This run uses the ASAP7 PDK with modified .lib files. The gates' delay, capacitance and power values were changed, so the results differ from those of the original ASAP7. The other PDK files (.lef, .gds, wire RC) are unchanged.

--- src/rtl/cpu_types_pkg.sv ---
// Shared types and constants for the instruction fetch stage.
package cpu_types_pkg;

  typedef logic [31:0] word_t;

  // Fetch controller states; encoding is visible on the debug state output.
  typedef enum logic [1:0] {
    FETCH  = 2'd0,
    DRAIN  = 2'd1,
    HALTED = 2'd2
  } fetch_state_t;

  localparam word_t PC_STEP = 32'd4;

  // Word-align a branch/jump target by clearing the byte offset bits.
  function automatic word_t align_word(input word_t addr);
    return addr & ~word_t'(32'h3);
  endfunction

endpackage

--- src/rtl/fetch_pc_reg.sv ---
// Program counter and pending-redirect target registers.
// Both load only when their load strobe is high; synchronous active-low reset.
module fetch_pc_reg
  import cpu_types_pkg::*;
#(
  parameter word_t PC_INIT = 32'h0000_0000
) (
  input  logic  CLK,
  input  logic  nRST,
  input  logic  pc_load,
  input  word_t pc_next,
  input  logic  pend_load,
  input  word_t pend_next,
  output word_t pc,
  output word_t pending_pc
);

  // pc and pending_pc update independently under their own load strobes
  always_ff @(posedge CLK) begin
    if (!nRST) begin
      pc         <= PC_INIT;
      pending_pc <= '0;
    end else begin
      if (pc_load) begin
        pc <= pc_next;
      end
      if (pend_load) begin
        pending_pc <= pend_next;
      end
    end
  end

endmodule

--- src/rtl/fetch_unit.sv ---
// Instruction fetch stage: owns the PC, issues instruction-memory reads and
// drives the IF/ID latch enable/flush. A redirect that arrives while a read
// is still outstanding parks the target in pending_pc (DRAIN) until that
// read completes, so memory never sees an abandoned request.
// Optional feature macro: FETCH_PERF_EN adds fetch_count/bubble_count.
//
// IF/ID handshake: ifid_en=1 means the latch captures this cycle; when
// ifid_flush=1 as well it captures a zero bubble instead of the word.
// ifid_en=0 holds the latch (stall). The word is valid only with ihit=1.
module fetch_unit
  import cpu_types_pkg::*;
#(
  parameter word_t PC_INIT = 32'h0000_0000
) (
  input  logic         CLK,
  input  logic         nRST,
  input  logic         ihit,
  input  word_t        imemload,
  output logic         iREN,
  output word_t        iaddr,
  input  logic         stall,
  input  logic         redirect,
  input  word_t        redirect_pc,
  input  logic         halt,
  output logic         ifid_en,
  output logic         ifid_flush,
  output word_t        imemload_out,
  output word_t        pcp4_out,
  output fetch_state_t state
`ifdef FETCH_PERF_EN
  ,
  output word_t        fetch_count,
  output word_t        bubble_count
`endif
);

  fetch_state_t state_next;
  word_t        pc;
  word_t        pending_pc;
  word_t        target;
  logic         pc_load;
  word_t        pc_next;
  logic         pend_load;
  word_t        pend_next;

  fetch_pc_reg #(
    .PC_INIT(PC_INIT)
  ) u_pc_reg (
    .CLK       (CLK),
    .nRST      (nRST),
    .pc_load   (pc_load),
    .pc_next   (pc_next),
    .pend_load (pend_load),
    .pend_next (pend_next),
    .pc        (pc),
    .pending_pc(pending_pc)
  );

  assign target       = align_word(redirect_pc);
  assign iaddr        = pc;
  assign imemload_out = imemload;
  assign pcp4_out     = pc + PC_STEP;

  // Next-state, PC update and IF/ID control; priority halt > redirect > stall > ihit
  always_comb begin
    state_next = state;
    pc_load    = 1'b0;
    pc_next    = pc;
    pend_load  = 1'b0;
    pend_next  = pending_pc;
    iREN       = 1'b1;
    ifid_en    = 1'b1;
    ifid_flush = 1'b1;
    if (nRST) begin
      case (state)
        FETCH: begin
          if (halt) begin
            state_next = HALTED;
          end else if (redirect) begin
            if (ihit) begin
              pc_load = 1'b1;
              pc_next = target;
            end else begin
              // read to the old pc still in flight: wait for it first
              pend_load  = 1'b1;
              pend_next  = target;
              state_next = DRAIN;
            end
          end else if (stall) begin
            ifid_en    = 1'b0;
            ifid_flush = 1'b0;
          end else if (ihit) begin
            pc_load    = 1'b1;
            pc_next    = pc + PC_STEP;
            ifid_flush = 1'b0;
          end
        end
        DRAIN: begin
          if (halt) begin
            state_next = HALTED;
          end else if (ihit) begin
            // returned word belongs to the old path and is discarded
            pc_load    = 1'b1;
            pc_next    = redirect ? target : pending_pc;
            state_next = FETCH;
          end else if (redirect) begin
            pend_load = 1'b1;
            pend_next = target;
          end
        end
        HALTED: begin
          iREN = 1'b0;
        end
        default: begin
          state_next = FETCH;
        end
      endcase
    end
  end

  // FSM state register
  always_ff @(posedge CLK) begin
    if (!nRST) begin
      state <= FETCH;
    end else begin
      state <= state_next;
    end
  end

`ifdef FETCH_PERF_EN
  // Delivered-fetch and bubble counters, free-running with wrap
  always_ff @(posedge CLK) begin
    if (!nRST) begin
      fetch_count  <= '0;
      bubble_count <= '0;
    end else begin
      if (state == FETCH && ihit && !stall) begin
        fetch_count <= fetch_count + 32'd1;
      end
      if (ifid_flush && state != HALTED) begin
        bubble_count <= bubble_count + 32'd1;
      end
    end
  end
`endif

endmodule

--- config.mk ---
export PLATFORM = asap7
export DESIGN_NAME = fetch_unit
export DESIGN_NICKNAME = d
export VERILOG_FILES = /design/src/rtl/cpu_types_pkg.sv /design/src/rtl/fetch_pc_reg.sv /design/src/rtl/fetch_unit.sv
export SDC_FILE = /design/constraint.sdc
export NUM_CORES = 1
export LEC_CHECK = 0
export BUFFER_PORTS_ARGS = -buffer_cell BUFx4_ASAP7_75t_R
export CAP_MARGIN = 20
export CORE_ASPECT_RATIO = 0.75
export CORE_MARGIN = 1.2
export CORE_UTILIZATION = 35
export CORNER = TC
export DETAILED_ROUTE_END_ITERATION = 10
export PLACE_DENSITY = 0.69
export SETUP_SLACK_MARGIN = 30.0
export SKIP_LAST_GASP = 1
export SLEW_MARGIN = 40
export SYNTH_ARGS = -nofsm -noshare
export SYNTH_HDL_FRONTEND = slang
export SYNTH_SLANG_ARGS = --single-unit
export TC_NLDM_LIB_FILES = /design/modified/asap7sc7p5t_AO_RVT_TT_nldm_211120.lib /design/modified/asap7sc7p5t_INVBUF_RVT_TT_nldm_220122.lib /design/modified/asap7sc7p5t_OA_RVT_TT_nldm_211120.lib /design/modified/asap7sc7p5t_SIMPLE_RVT_TT_nldm_211120.lib /design/modified/asap7sc7p5t_SEQ_RVT_TT_nldm_220123.lib
export TNS_END_PERCENT = 1
--- constraint.sdc ---
# times in ps, capacitances in fF
create_clock -name CLK -period 1150 [get_ports CLK]
set_clock_uncertainty 20 [all_clocks]
set_input_delay 0 -clock CLK [delete_from_list [all_inputs] [get_ports CLK]]
set_output_delay 0 -clock CLK [all_outputs]
set_load 3 [all_outputs]
--- asap7_excerpts/config.mk ---
# Excerpt of asap7/config.mk
# The design's config.mk overrides what is set with ?=.
export DONT_USE_CELLS          = *x1p*_ASAP7* *xp*_ASAP7*
export DONT_USE_CELLS          += SDF* ICG*
export IO_PLACER_H             ?= M4
export IO_PLACER_V             ?= M5
export PLACE_DENSITY ?= 0.60
export MIN_ROUTING_LAYER       ?= M2
export MIN_CLK_ROUTING_LAYER   ?= M4
export MAX_ROUTING_LAYER       ?= M7
--- asap7_excerpts/tech.lef ---
# Excerpt of asap7/lef/asap7_tech_1x_201209.lef
LAYER M1
  TYPE ROUTING ;
  DIRECTION VERTICAL ;
  PITCH 0.036 ;
  WIDTH 0.018 ;
END M1
LAYER M2
  TYPE ROUTING ;
  DIRECTION HORIZONTAL ;
  WIDTH 0.018 ;
  PITCH 0.045 0.036 ;
END M2
LAYER M3
  TYPE ROUTING ;
  DIRECTION VERTICAL ;
  PITCH 0.036 ;
  WIDTH 0.018 ;
END M3
LAYER M4
  TYPE ROUTING ;
  DIRECTION HORIZONTAL ;
  PITCH 0.048 ;
  WIDTH 0.024 ;
END M4
LAYER M5
  TYPE ROUTING ;
  DIRECTION VERTICAL ;
  PITCH 0.048 ;
  WIDTH 0.024 ;
END M5
LAYER M6
  TYPE ROUTING ;
  DIRECTION HORIZONTAL ;
  PITCH 0.064 ;
  WIDTH 0.032 ;
END M6
LAYER M7
  TYPE ROUTING ;
  DIRECTION VERTICAL ;
  PITCH 0.064 ;
  WIDTH 0.032 ;
  TYPE ROUTING ;
  DIRECTION VERTICAL ;
END M7
# Excerpt of asap7/lef/asap7sc7p5t_28_R_1x_220121a.lef
SITE asap7sc7p5t
  CLASS CORE ;
  SIZE 0.054 BY 0.270 ;
END asap7sc7p5t
--- asap7_excerpts/setRC.tcl ---
# Excerpt of asap7/setRC.tcl
# Resistance in kohm and capacitance in fF, per um of wire. Final timing uses extracted values instead.
set_layer_rc -layer M2 -resistance 4.62311E-02 -capacitance 1.84542E-01
set_layer_rc -layer M3 -resistance 3.63251E-02 -capacitance 1.53955E-01
set_layer_rc -layer M4 -resistance 2.03083E-02 -capacitance 1.89434E-01
set_layer_rc -layer M5 -resistance 1.93005E-02 -capacitance 1.71593E-01
set_layer_rc -layer M6 -resistance 1.18619E-02 -capacitance 1.76146E-01
set_layer_rc -layer M7 -resistance 1.25311E-02 -capacitance 1.47030E-01
set_wire_rc -signal -resistance 3.23151E-02 -capacitance 1.73323E-01
set_wire_rc -clock -resistance 5.13971E-02 -capacitance 1.44549E-01
--- asap7_excerpts/modified/cells.lib ---
/* modified .lib: these are not the original PDK's values */
/* An excerpt, not the whole library; the values are the modified ones that the flow read. Cells:
   for some kinds of gate, the type with the most instances after synthesis of the first run. Some
   cells of the worst setup path after layout of the first run are included. Some of that path's
   arcs have their delay table, with only the index points near the path's slews and loads. Of an
   arc's conditions, only those that set its delay on the path are kept. The other tables are
   samples, cut to their first index points. All files have the units and conditions of the first.
   Other cells, attributes and tables are omitted. */
/* /design/modified/asap7sc7p5t_AO_RVT_TT_nldm_211120.lib (modified) */
library (asap7sc7p5t_AO_RVT_TT_nldm_211120) {
  delay_model : table_lookup;
  capacitive_load_unit (1,ff);
  leakage_power_unit : "1pW";
  time_unit : "1ps";
  voltage_unit : "1V";
  nom_voltage : 0.7;
  lu_table_template (delay_template_7x7_x1) {
    variable_1 : input_net_transition;
    variable_2 : total_output_net_capacitance;
  }
  cell (AO21x1_ASAP7_75t_R) {
    area : 0.08748;
    leakage_power () {
      value : 50.9599;
    }
    pin (Y) {
      direction : output;
      function : "(A1 * A2) + (B)";
      timing () {
        related_pin : "A1";
        timing_sense : positive_unate;
        timing_type : combinational;
        cell_rise (delay_template_7x7_x1) {
          index_1 ("5, 10, 20");
          index_2 ("0.72, 1.44");
          values ( \
            "23.8965, 28.5867", \
            "25.4843, 30.1723", \
            "28.401, 33.094" \
          );
        }
      }
    }
    pin (A1) {
      direction : input;
      capacitance : 0.761754;
    }
    pin (A2) {
      direction : input;
      capacitance : 0.780927;
    }
    pin (B) {
      direction : input;
      capacitance : 0.78191;
    }
  }
}
/* /design/modified/asap7sc7p5t_INVBUF_RVT_TT_nldm_220122.lib (modified) */
library (asap7sc7p5t_INVBUF_RVT_TT_nldm_211120) {
  lu_table_template (delay_template_7x7_x1) {
    variable_1 : input_net_transition;
    variable_2 : total_output_net_capacitance;
  }
  power_lut_template (power_template_7x7_x1) {
    variable_1 : input_transition_time;
    variable_2 : total_output_net_capacitance;
  }
  cell (BUFx2_ASAP7_75t_R) {
    area : 0.0729;
    leakage_power () {
      value : 81.8556;
    }
    pin (Y) {
      direction : output;
      function : "A";
      internal_power () {
        related_pin : "A";
        rise_power (power_template_7x7_x1) {
          index_1 ("5, 10, 20");
          index_2 ("1.44, 2.88");
          values ( \
            "0.147724, 0.154788", \
            "0.144626, 0.151104", \
            "0.138177, 0.142312" \
          );
        }
      }
    }
    pin (A) {
      direction : input;
      capacitance : 0.68922;
    }
  }
  cell (BUFx4_ASAP7_75t_R) {
    area : 0.10206;
    pin (Y) {
      direction : output;
      function : "A";
      timing () {
        related_pin : "A";
        timing_sense : positive_unate;
        timing_type : combinational;
        cell_fall (delay_template_7x7_x1) {
          index_1 ("5, 10, 20");
          index_2 ("2.88, 5.76");
          values ( \
            "29.1201, 33.1676", \
            "30.9625, 34.9864", \
            "34.9345, 38.9723" \
          );
        }
      }
    }
    pin (A) {
      direction : input;
      capacitance : 0.694989;
    }
  }
  cell (INVx1_ASAP7_75t_R) {
    area : 0.04374;
    leakage_power () {
      value : 20.9751;
    }
    pin (Y) {
      direction : output;
      function : "!A";
      timing () {
        related_pin : "A";
        timing_sense : negative_unate;
        timing_type : combinational;
        cell_rise (delay_template_7x7_x1) {
          index_1 ("5, 10");
          index_2 ("0.72, 1.44");
          values ( \
            "10.0154, 14.2698", \
            "12.6141, 16.8431" \
          );
        }
      }
    }
    pin (A) {
      direction : input;
      capacitance : 0.675722;
    }
  }
}
/* /design/modified/asap7sc7p5t_OA_RVT_TT_nldm_211120.lib (modified) */
library (asap7sc7p5t_OA_RVT_TT_nldm_211120) {
  lu_table_template (delay_template_7x7_x1) {
    variable_1 : input_net_transition;
    variable_2 : total_output_net_capacitance;
  }
  power_lut_template (power_template_7x7_x1) {
    variable_1 : input_transition_time;
    variable_2 : total_output_net_capacitance;
  }
  cell (OA21x2_ASAP7_75t_R) {
    area : 0.10206;
    leakage_power () {
      value : 62.2377;
    }
    pin (Y) {
      direction : output;
      function : "(A1 * B) + (A2 * B)";
      timing () {
        related_pin : "A1";
        timing_sense : positive_unate;
        timing_type : combinational;
        cell_rise (delay_template_7x7_x1) {
          index_1 ("5, 10, 20");
          index_2 ("1.44, 2.88, 5.76");
          values ( \
            "22.297, 26.1955, 32.9619", \
            "23.9047, 27.8005, 34.5585", \
            "27.404, 31.2406, 38.0105" \
          );
        }
      }
      internal_power () {
        related_pin : "B";
        when : "(!A1 * A2)";
        rise_power (power_template_7x7_x1) {
          index_1 ("5, 10, 20");
          index_2 ("1.44, 2.88, 5.76");
          values ( \
            "0.128724, 0.134944, 0.141256", \
            "0.12598, 0.132013, 0.138485", \
            "0.122879, 0.125671, 0.132701" \
          );
        }
      }
    }
    pin (A1) {
      direction : input;
      capacitance : 0.73773;
    }
    pin (A2) {
      direction : input;
      capacitance : 0.777905;
    }
    pin (B) {
      direction : input;
      capacitance : 0.76163;
    }
  }
}
/* /design/modified/asap7sc7p5t_SIMPLE_RVT_TT_nldm_211120.lib (modified) */
library (asap7sc7p5t_SIMPLE_RVT_TT_nldm_211120) {
  lu_table_template (delay_template_7x7_x1) {
    variable_1 : input_net_transition;
    variable_2 : total_output_net_capacitance;
  }
  cell (AND3x1_ASAP7_75t_R) {
    area : 0.08748;
    leakage_power () {
      value : 73.5548;
    }
    pin (Y) {
      direction : output;
      function : "(A * B * C)";
      timing () {
        related_pin : "A";
        timing_sense : positive_unate;
        timing_type : combinational;
        cell_rise (delay_template_7x7_x1) {
          index_1 ("5, 10");
          index_2 ("0.72, 1.44");
          values ( \
            "29.3503, 34.4187", \
            "31.0867, 36.2185" \
          );
        }
      }
    }
    pin (A) {
      direction : input;
      capacitance : 0.790272;
    }
    pin (B) {
      direction : input;
      capacitance : 0.74104;
    }
    pin (C) {
      direction : input;
      capacitance : 0.740069;
    }
  }
  cell (NAND2x1_ASAP7_75t_R) {
    area : 0.08748;
    leakage_power () {
      value : 32.8448;
    }
    pin (Y) {
      direction : output;
      function : "(!A) + (!B)";
      timing () {
        related_pin : "A";
        timing_sense : negative_unate;
        timing_type : combinational;
        cell_rise (delay_template_7x7_x1) {
          index_1 ("5, 10");
          index_2 ("0.72, 1.44, 2.88");
          values ( \
            "13.1789, 16.9435, 24.286", \
            "15.3575, 19.2456, 26.5636" \
          );
        }
      }
    }
    pin (A) {
      direction : input;
      capacitance : 1.21793;
    }
    pin (B) {
      direction : input;
      capacitance : 1.21811;
    }
  }
  cell (NOR2x1_ASAP7_75t_R) {
    area : 0.08748;
    leakage_power () {
      value : 45.9552;
    }
    pin (Y) {
      direction : output;
      function : "(!A * !B)";
      timing () {
        related_pin : "B";
        timing_sense : negative_unate;
        timing_type : combinational;
        cell_rise (delay_template_7x7_x1) {
          index_1 ("40, 80, 160");
          index_2 ("0.72, 1.44, 2.88");
          values ( \
            "21.6323, 28.1712, 38.4476", \
            "27.4624, 36.374, 50.0951", \
            "34.8674, 46.7565, 65.4291" \
          );
        }
      }
    }
    pin (A) {
      direction : input;
      capacitance : 0.921251;
    }
    pin (B) {
      direction : input;
      capacitance : 0.935806;
    }
  }
  cell (OR3x1_ASAP7_75t_R) {
    area : 0.08748;
    leakage_power () {
      value : 74.0899;
    }
    pin (Y) {
      direction : output;
      function : "(A) + (B) + (C)";
    }
    pin (A) {
      direction : input;
      capacitance : 0.798537;
    }
    pin (B) {
      direction : input;
      capacitance : 0.746634;
    }
    pin (C) {
      direction : input;
      capacitance : 0.74702;
    }
  }
  cell (OR4x1_ASAP7_75t_R) {
    area : 0.10206;
    pin (Y) {
      direction : output;
      function : "(A) + (B) + (C) + (D)";
      timing () {
        related_pin : "A";
        timing_sense : positive_unate;
        timing_type : combinational;
        cell_fall (delay_template_7x7_x1) {
          index_1 ("5, 10, 20");
          index_2 ("0.72, 1.44, 2.88");
          values ( \
            "48.9082, 55.1965, 65.3274", \
            "50.1184, 56.3857, 66.566", \
            "53.7069, 59.9881, 70.1281" \
          );
        }
      }
    }
    pin (A) {
      direction : input;
      capacitance : 0.804836;
    }
    pin (B) {
      direction : input;
      capacitance : 0.745004;
    }
    pin (C) {
      direction : input;
      capacitance : 0.739499;
    }
    pin (D) {
      direction : input;
      capacitance : 0.765763;
    }
  }
  cell (OR5x1_ASAP7_75t_R) {
    area : 0.11664;
    pin (Y) {
      direction : output;
      function : "(A) + (B) + (C) + (D) + (E)";
      timing () {
        related_pin : "A";
        timing_sense : positive_unate;
        timing_type : combinational;
        cell_fall (delay_template_7x7_x1) {
          index_1 ("40, 80, 160");
          index_2 ("1.44, 2.88, 5.76");
          values ( \
            "76.1341, 87.2772, 105.819", \
            "90.4291, 101.808, 120.384", \
            "110.946, 122.357, 140.995" \
          );
        }
      }
    }
    pin (A) {
      direction : input;
      capacitance : 0.697492;
    }
    pin (B) {
      direction : input;
      capacitance : 0.63405;
    }
    pin (C) {
      direction : input;
      capacitance : 0.631808;
    }
    pin (D) {
      direction : input;
      capacitance : 0.632659;
    }
    pin (E) {
      direction : input;
      capacitance : 0.683024;
    }
  }
  cell (XNOR2x2_ASAP7_75t_R) {
    area : 0.16038;
    leakage_power () {
      value : 108.807;
    }
    pin (Y) {
      direction : output;
      function : "(A * B) + (!A * !B)";
      timing () {
        related_pin : "B";
        timing_sense : negative_unate;
        timing_type : combinational;
        when : "!A";
        cell_fall (delay_template_7x7_x1) {
          index_1 ("20, 40");
          index_2 ("1.44, 2.88");
          values ( \
            "47.4154, 51.9349", \
            "52.2806, 56.7942" \
          );
        }
      }
    }
    pin (A) {
      direction : input;
      capacitance : 1.14773;
    }
    pin (B) {
      direction : input;
      capacitance : 1.10961;
    }
  }
}
/* /design/modified/asap7sc7p5t_SEQ_RVT_TT_nldm_220123.lib (modified) */
library (asap7sc7p5t_SEQ_RVT_TT_nldm_220123) {
  lu_table_template (delay_template_7x7) {
    variable_1 : input_net_transition;
    variable_2 : total_output_net_capacitance;
  }
  power_lut_template (passive_power_template_7x1) {
    variable_1 : input_transition_time;
  }
  cell (DFFHQNx1_ASAP7_75t_R) {
    area : 0.2916;
    leakage_power () {
      value : 140.14;
    }
    pin (QN) {
      direction : output;
      function : "IQN";
      timing () {
        related_pin : "CLK";
        timing_sense : non_unate;
        timing_type : rising_edge;
        cell_fall (delay_template_7x7) {
          index_1 ("20, 40");
          index_2 ("5.76, 11.52");
          values ( \
            "87.0779, 110.6", \
            "93.496, 117.036" \
          );
        }
      }
    }
    pin (CLK) {
      direction : input;
      capacitance : 0.446252;
      internal_power () {
        when : "(!D * !QN)";
        fall_power (passive_power_template_7x1) {
          index_1 ("5, 10");
          values ( \
            "0.430378, 0.427804" \
          );
        }
      }
    }
    pin (D) {
      direction : input;
      capacitance : 0.525293;
    }
    ff (IQN,IQNN) {
      clocked_on : "CLK";
      next_state : "!D";
    }
  }
}
(results with the modified .lib)
# == Yosys cells after proc, flatten, opt, wreduce, memory -nomap -nowiden ==
# Index checks and enable logic that the tools add are counted.
# totals
input_bits,70
elab_cells,72
register_bits,66
out_inout_bits,101
# op_classes
reduce_logical,5
add_sub_neg,1
mux,48
n_eq_ne,14
n_bitwise,1
# op_table
cell,n
32-bit two-way mux,13
32-bit case mux with 2 select lines,2
"32-bit by 3-bit adder with 32-bit output, second input constant",1
1-bit two-way mux,25
"3-bit inequality test, second input constant",6
"2-bit inequality test, second input constant",6
2-bit two-way mux,5
8-bit AND reduction,1
7-bit AND reduction,1
2-bit case mux with 3 select lines,1
1-bit case mux with 2 select lines,2
4-bit AND reduction,1
"2-bit by 1-bit equality test with 1-bit output, second input constant",1
"2-bit equality test, second input constant",1
2-bit logical NOT,1
2-bit nonzero test,1
1-bit NOT,1

# == Longest topological paths before layout ==
# Gate-level depths: netlist of the first run.
# depth
ltp_word,7
mapped_depth,8
mapped_depth_nobuf,5

# == Cells and area by module ==
# A second synthesis of the first run with hierarchy kept.
# unflattened
hier_cells,838
area_unflattened_um2,92.175
# by_module_without_submodules
mod,area_per_inst_um2,cells_each,n_inst
fetch_unit,50.243,497,1
fetch_pc_reg,41.932,341,1

# == Worst setup path before layout of the first run ==
# Ideal clock, no wire load.
# synth_path
kind,register -> register
startpoint,register u_pc_reg.pc[2]
endpoint,register u_pc_reg.pc[27]
path_slack_ps,674.7
arrival_ps,445.5
required_time_ps,1120.2
stages_incl_launch_ff,7
path_cell_list,DFFHQNx1 -> OR5x1 -> BUFx3 -> OR3x2 -> OR3x1 -> AND4x1 -> OR4x1
# synth_via
elab_chain_cells,6
# synth_rtl
item,line,rtl
"start, declared",fetch_pc_reg.sv:14,"output word_t pc,"
"start signal, assigned",fetch_pc_reg.sv:25,pc <= pc_next;
32-bit by 3-bit adder with 32-bit output,fetch_unit.sv:94,pc_next = pc + PC_STEP;
32-bit two-way mux,fetch_unit.sv:92,end else if (ihit) begin
32-bit two-way mux,fetch_unit.sv:89,end else if (stall) begin
32-bit two-way mux,fetch_unit.sv:79,end else if (redirect) begin
32-bit two-way mux,fetch_unit.sv:77,if (halt) begin
32-bit case mux with 2 select lines,fetch_unit.sv:75,case (state)
# Every way passes these cells. The select of a mux whose other input is x is not followed.
# A chain may end at the register's enable or synchronous reset.

# == Worst setup path after layout of the first run ==
# layout_path
startpoint,register u_pc_reg.pc[2]
endpoint,output pcp4_out[31]
# layout_via
elab_chain_cells,1
# layout_rtl
item,line,rtl
32-bit by 3-bit adder with 32-bit output,fetch_unit.sv:62,assign pcp4_out = pc + PC_STEP;
"end, declared",fetch_unit.sv:28,"output word_t pcp4_out,"
# Every way passes these cells.

# == The excerpt's cells in the synthesized netlist of the first run ==
# synth_cell_usage
lib_cell,n,total_area_um2
DFFHQNx1,66,19.246
BUFx2,66,4.811
INVx1,61,2.668
NAND2x1,44,3.849
OA21x2,41,4.184
AO21x1,24,2.100
OR3x1,24,2.100
XNOR2x2,18,2.887
AND3x1,18,1.575
OR4x1,17,1.735
NOR2x1,12,1.050
OR5x1,3,0.350
types not in the excerpt (20),115,13.822
all cells,509,60.376

# == Cell delays on the worst setup path of the routed design of the first run ==
# Loads are pin plus wire capacitance. Wire resistance can move a delay away from a plain table lookup.
# layout_path_start
kind,register -> output
launch_clock_arrival_ps,71.9
# layout_arcs
lib_cell,arc,edges,input_wire_delay_ps,input_transition_ps,fanout,output_load_fF,cell_delay_ps,out_arrival_ps
DFFHQNx1,CLK -> QN,rise -> fall,0.0,21.3,6,6.16,88.9,160.8
OR5x1,A -> Y,fall -> fall,0.5,65.4,3,3.70,101.4,262.8
BUFx3,A -> Y,fall -> fall,0.7,60.3,5,5.45,42.4,305.9
BUFx3,A -> Y,fall -> fall,0.6,21.4,5,5.09,30.2,336.7
OR4x1,A -> Y,fall -> fall,0.8,19.1,1,0.86,54.6,392.1
BUFx3,A -> Y,fall -> fall,0.0,24.7,18,20.03,47.4,439.5
OR3x1,B -> Y,fall -> fall,7.3,64.0,4,3.85,81.1,528.0
NOR2x1,B -> Y,fall -> rise,0.7,53.8,1,1.19,28.4,557.1
XNOR2x2,B -> Y,rise -> fall,0.1,34.6,1,0.76,48.8,606.0
BUFx4,A -> Y,fall -> fall,0.0,12.3,1,3.18,32.2,638.2
# layout_capture
arrival_ps,638.5
required_time_ps,1130.0
path_slack_ps,491.5

(results with the modified .lib)
==> metrics.cfg, run 1 <==
[worst_setup_path]
slowest_stage=OR5x1
critPathTopFamily=simple AND/OR/NAND/NOR gates
crit_arrival_ps=639
cp_max_fo=18
slowest_delay_ps=101
cp_common_cell=BUFx3
worstPathCellList=OR5x1 -> BUFx3 -> BUFx3 -> OR4x1 -> BUFx3 -> OR3x1 -> NOR2x1 -> XNOR2x2 -> BUFx4
critical_path.n_buffers_inverters=4
critPathLaunchType=flip-flop
crit_type=reg2out
reg2reg_depth=7
cp_num_cells=9
end_kind=primary output
required_ps=1130

[layout]
stdcell_area_um2=80.6
layout-area-overhead-vs-synth_pct=33.5
diodes=0
final_nets=768
final_util_pct=48.1
seq_area_um2=19.2
multi_input_area_um2=33.5
layout-drive-gt1-share_pct=54.2
final_cells=783
fillCellCount=861

[global_route]
grt_max_degree=69
grt_pass1_vias=5464
grt_pass1_wl_um=2680
grt_usage_pct=8.55
grt-ovfl-total=0

[detailed_routing]
detail-route-antenna-nets=0
via_per_inst=7.06
drt_iter0_markers=111
avgRoutedWirePerCell_um=2.18
vias=5525
routed_wl_um=1710
first_pass_iters=4
drc=0

[cts]
cts_root_buffer=BUFx4
cts_buffers=9
cts_tree=built
insertion_delay_ps=74
h-tree-depth=3
clockBufferDepth=2
cts.clk_slew.worst_paths_ps=21
cts.sinks=66

[die]
die_area_um2=242
num_io_pins=171
core_um2=167
die_x_um=17.6
num_rows=41
initial_core_util_pct=36.1
die_y_um=13.8

[yosys]
synthFlopType=DFFHQNx1
yosys_warnings=1
synth_top_area_cell=DFFHQNx1
ys_seq_area_share_pct=31.9
syn-num-nets=579
netlist_area_um2=60.4
synth.top_cells.by_count=BUFx2 (66), DFFHQNx1 (66), INVx1 (61)
netlist.area_leader.share_pct=31.9
ys_top_cells_by_area=DFFHQNx1 (32%), BUFx2 (8.0%), OA211x2 (7.0%)
synthDistinctLibCells=32
syn_area_per_cell_um2=0.119
synth_cells=509
async_flop_share_pct=0
ys_ff_latch=66

[hold_path]
hold_class=in2out
holdPathStages=1

[timing]
worst_slack_ps=491
post-route-period-util_pct=57.3
tightest_slew_ps=189
max_slew_margin_pct=40.9
finalHoldWorstSlack_ps=1.64
min_period_ps=659
drv_slew=0
max_freq_mhz=1520
final.setup.tns_ps=0
finalSetupViolCount=0
hold_viol_final=0
grt_setup_unrepaired=no

[placed_design]
routabilityCongestion=0.541
dp_cells=636
placed_area_um2=69.2
dp_hpwl_um=1080
dp_slack_ps=562
numPortBuffers=104

[pwr]
leakagePower_nw=46.5
p_total_uw=129
power_per_cell_area_nw_per_um2=1600
peakVddDrop_uv=714

[flow_run]
maxCapViolations=0

[status]
status=complete, no violations

-- cell type report --
type                       instances  share of cell area [%]
clock buffer                      10                    1.28
clock inverter                     4                   0.217
sequential                        66                    23.9
tap                               82                    2.97
inverter                          62                    3.40
multi-input combinational        314                    41.6
timing repair buffer             245                    26.7
-- power breakdown --
part / switching (mW) / internal (mW)
sequential: 0.00276 / 0.0531
combinational: 0.0192 / 0.0173
clock: 0.0228 / 0.0142
total: 0.0447 / 0.0846
-- final timing paths --
kind | from | slack (ps) | end
worst max-delay path | u_pc_reg.pc[2] | 491 | pcp4_out[31]
worst min-delay path | imemload[28] | 2 | imemload_out[28]
worst max register to register | state[0] | 565 | u_pc_reg.pc[30]
worst min register to register | u_pc_reg.pending_pc[0] | 60 | u_pc_reg.pending_pc[0]
-- sequential cells by signal (all words and copies together) (netlist names) --
register             count
u_pc_reg.pc             32
u_pc_reg.pending_pc     32
state                    2
-- repair_timing --
item | 4_1_cts | 5_1_grt
hold buffers | 128 | 1
setup buffers | 0 | 0
setup endpoints to repair | 0 | 0
resized for setup | 0 | 0
endpoints found under the hold margin | 87 | 1
-- cells by family (layout without fill, tap and decap cells) --
group                  after synthesis  in the layout  share of synthesized area (%)
buffers and inverters              129            321                           12.6
XOR/XNOR                            19             19                           5.05
AO/OA/AOI/OAI                      147            147                           27.9
AND/OR/NAND/NOR                    148            148                           22.6
flip-flops                          66             66                           31.9
-- layout by cell type (no fill, tap or decap) --
cell,instances
AO21x1,24
INVx1,64
AO221x1,6
NOR2x1,12
AOI221x1,1
BUFx2,129
BUFx12f,1
OR3x1,24
OR4x1,17
OR5x1,3
AND4x1,4
AOI211x1,2
AO32x1,8
OR2x2,6
AOI21x1,6
OAI21x1,4
INVx2,2
AND5x1,2
AND2x2,14
BUFx3,9
XNOR2x2,18
XOR2x2,1
BUFx5,1
AND3x1,18
NOR3x1,3
AO22x1,13
NAND2x1,44
BUFx16f,1
OR3x2,1
OA21x2,41
BUFx4,114
AO222x2,2
OA222x2,3
DFFHQNx1,66
AO31x2,1
OA211x2,36
-- routing by layer --
layer | GRT usage, % | vias to the layer above | routed length, um
M1 | - | 2124 | -
M6 | 0 | 0 | 0
M5 | 3.17 | 0 | 99
M2 | 19.0 | 2858 | 631
M3 | 16.0 | 423 | 772
M7 | 0 | - | 0
M4 | 3.75 | 120 | 201
(Power assumes the default switching activity.)
==> inputs of run 2 (changes only) <==
==> constraint.sdc (replaced) <==
# times in ps, capacitances in fF
create_clock -name CLK -period 650 [get_ports CLK]
set_clock_uncertainty 20 [all_clocks]
set_input_delay 0 -clock CLK [delete_from_list [all_inputs] [get_ports CLK]]
set_output_delay 0 -clock CLK [all_outputs]
set_load 3 [all_outputs]
(results with the modified .lib)
==> run 2 against run 1 <==
  * Power grew 80%
  * First-iteration DRC count grew 5.4%
  * Via count grew 1.4%
  * Largest power group unchanged
  * Non-clock buffer count grew 1
  * Critical endpoint unchanged
  * Clock power grew 86%
  * Core utilization shrank 0.10 points
  * Register-to-register slack lost 450 ps
  * Clock-buffer cell count is the same
  * Sequential power grew 77%
==> metrics.cfg, run 2 (synthesis results as in run 1) <==
[status]
status=complete, no violations

[timing]
tightest_slew_ps=183  ; -6.49 ps
hold_viol_final=0  ; unchanged
worst_slack_ps=61.8  ; -430 ps
drv_slew=0  ; unchanged
post-route-period-util_pct=90.5
grt_setup_unrepaired=no
finalHoldWorstSlack_ps=1.64  ; -0.0000200 ps
min_period_ps=588
max_freq_mhz=1700
max_slew_margin_pct=42.9  ; +2.0 points
finalSetupViolCount=0  ; unchanged
final.setup.tns_ps=0  ; unchanged

[die]
num_io_pins=171  ; unchanged
core_um2=167  ; unchanged
die_x_um=17.6  ; unchanged
initial_core_util_pct=36.1  ; unchanged
die_area_um2=242  ; unchanged
die_y_um=13.8  ; unchanged
num_rows=41  ; unchanged

[pwr]
p_total_uw=232  ; +80%
power_per_cell_area_nw_per_um2=2890  ; +80%
peakVddDrop_uv=1250  ; +75%
leakagePower_nw=45.7  ; -1.6%

[cts]
cts_tree=built
h-tree-depth=3  ; unchanged
insertion_delay_ps=74  ; about the same
cts_resized=0  ; unchanged
cts_buffers=9  ; unchanged
cts_root_buffer=BUFx4
cts.clk_slew.worst_paths_ps=23  ; +2 ps
clockBufferDepth=2  ; unchanged
cts.sinks=66  ; unchanged
cts_setup_buffers=0  ; unchanged

[placed_design]
routabilityCongestion=0.530  ; -1.9%
dp_slack_ps=146  ; -416 ps
numPortBuffers=104  ; unchanged
placed_area_um2=69.6  ; +0.55%
dp_hpwl_um=1150  ; +5.8%
dp_cells=640  ; +0.63%

[detailed_routing]
via_per_inst=7.13  ; +1.1%
drc=0  ; unchanged
wl_m4_um=205  ; +2.0%
m3_length_um=801  ; +3.8%
first_pass_iters=4  ; unchanged
detail-route-antenna-nets=0  ; unchanged
routed_wl_um=1740  ; +2.1%
drt_iter0_markers=117  ; +5.4%
avgRoutedWirePerCell_um=2.21  ; +1.7%
vias=5605  ; +1.4%
wl_m2_um=633  ; +0.32%

[worst_setup_path]
end_kind=primary output
crit_type=reg2out
worstPathCellList=OR3x1 -> OR4x1 -> BUFx6f -> OR3x1 -> NOR2x1 -> XNOR2x2 -> BUFx4
reg2reg_slack_ps=115  ; -450 ps
critPathLaunchType=flip-flop
required_ps=630  ; -500 ps
slowest_stage=OR3x1
slowest_delay_ps=93  ; -8 ps
crit_arrival_ps=568  ; -70 ps
cp_max_fo=18  ; unchanged
cp_common_cell=OR3x1

[layout]
final_cells=786  ; +0.38%
diodes=0  ; unchanged
layout-area-overhead-vs-synth_pct=33.2
stdcell_area_um2=80.4  ; -0.22%
final_common_cell=BUFx2
final_cell_mix=BUFx2 (130), BUFx4 (113), DFFHQNx1 (66), INVx1 (64), NAND2x1 (44)
final_util_pct=48.0  ; -0.10 points
top_regs=u_pc_reg.pc: 32 flops, u_pc_reg.pending_pc: 32 flops, state: 2 flops
layout-drive-gt1-share_pct=54.4  ; +0.20 points
final_nets=769  ; +0.13%

[global_route]
grt_pass1_vias=5543  ; +1.4%
grt_usage_pct=8.66  ; +0.11 points
grt_max_degree=40  ; -42%
grt-ovfl-total=0  ; unchanged
grt_pass1_wl_um=2710  ; +1.0%

[hold_path]
hold_class=in2out

[flow_run]
maxCapViolations=0  ; unchanged

[run 2: changes by cell type in the layout (fill, tap and decap cells not counted), sizes merged]
cell,before,now
BUF,255,256
INV,66,68
[run 2: final cells by class]
class / instances / area, um^2
clock buffers: 10 / 1.04
clock inverters: 6 / 0.306
fillers: 874 / 87.0
inverters: 62 / 2.73
multi-input cells: 314 / 33.5
flip-flops and latches: 66 / 19.2
well taps: 82 / 2.39
repair buffers: 246 / 21.2
[run 2: where the power goes]
part           internal [mW]  total (mW)  switching (mW)
registers             0.0939      0.0987         0.00485
logic                 0.0306      0.0647          0.0341
clock network         0.0260      0.0687          0.0427
[run 2: per-layer routing]
metal  GRT usage [%]  part of all wire (%)
M6                 0                     0
M3              17.0                    46
M5              3.40                   5.7
M7                 0                     0
M4              3.41                    12
M2              18.5                    36
[run 2: worst paths after layout]
kind                                             start                       to  depth (start not counted)
worst min-delay path                      imemload[28]         imemload_out[28]                          1
worst min register to register  u_pc_reg.pending_pc[0]   u_pc_reg.pending_pc[0]                          2
worst max-delay path                    u_pc_reg.pc[7]             pcp4_out[31]                          7
worst max register to register                state[1]  u_pc_reg.pending_pc[18]                          7
[run 2: timing repair]
| action | 4_1_cts | 5_1_grt |
|---|---|---|
| endpoints found under the setup margin | 0 | 0 |
| hold buffers | 130 | 0 |
| hold endpoints to repair | 91 | 0 |
[run 2: critical path, delay by kind of cell (launching register included)]
family / cells / cell delay, ps
buffers and inverters: 2 / 69
flip-flops: 1 / 84
XOR/XNOR: 1 / 49
AND/OR/NAND/NOR: 4 / 282
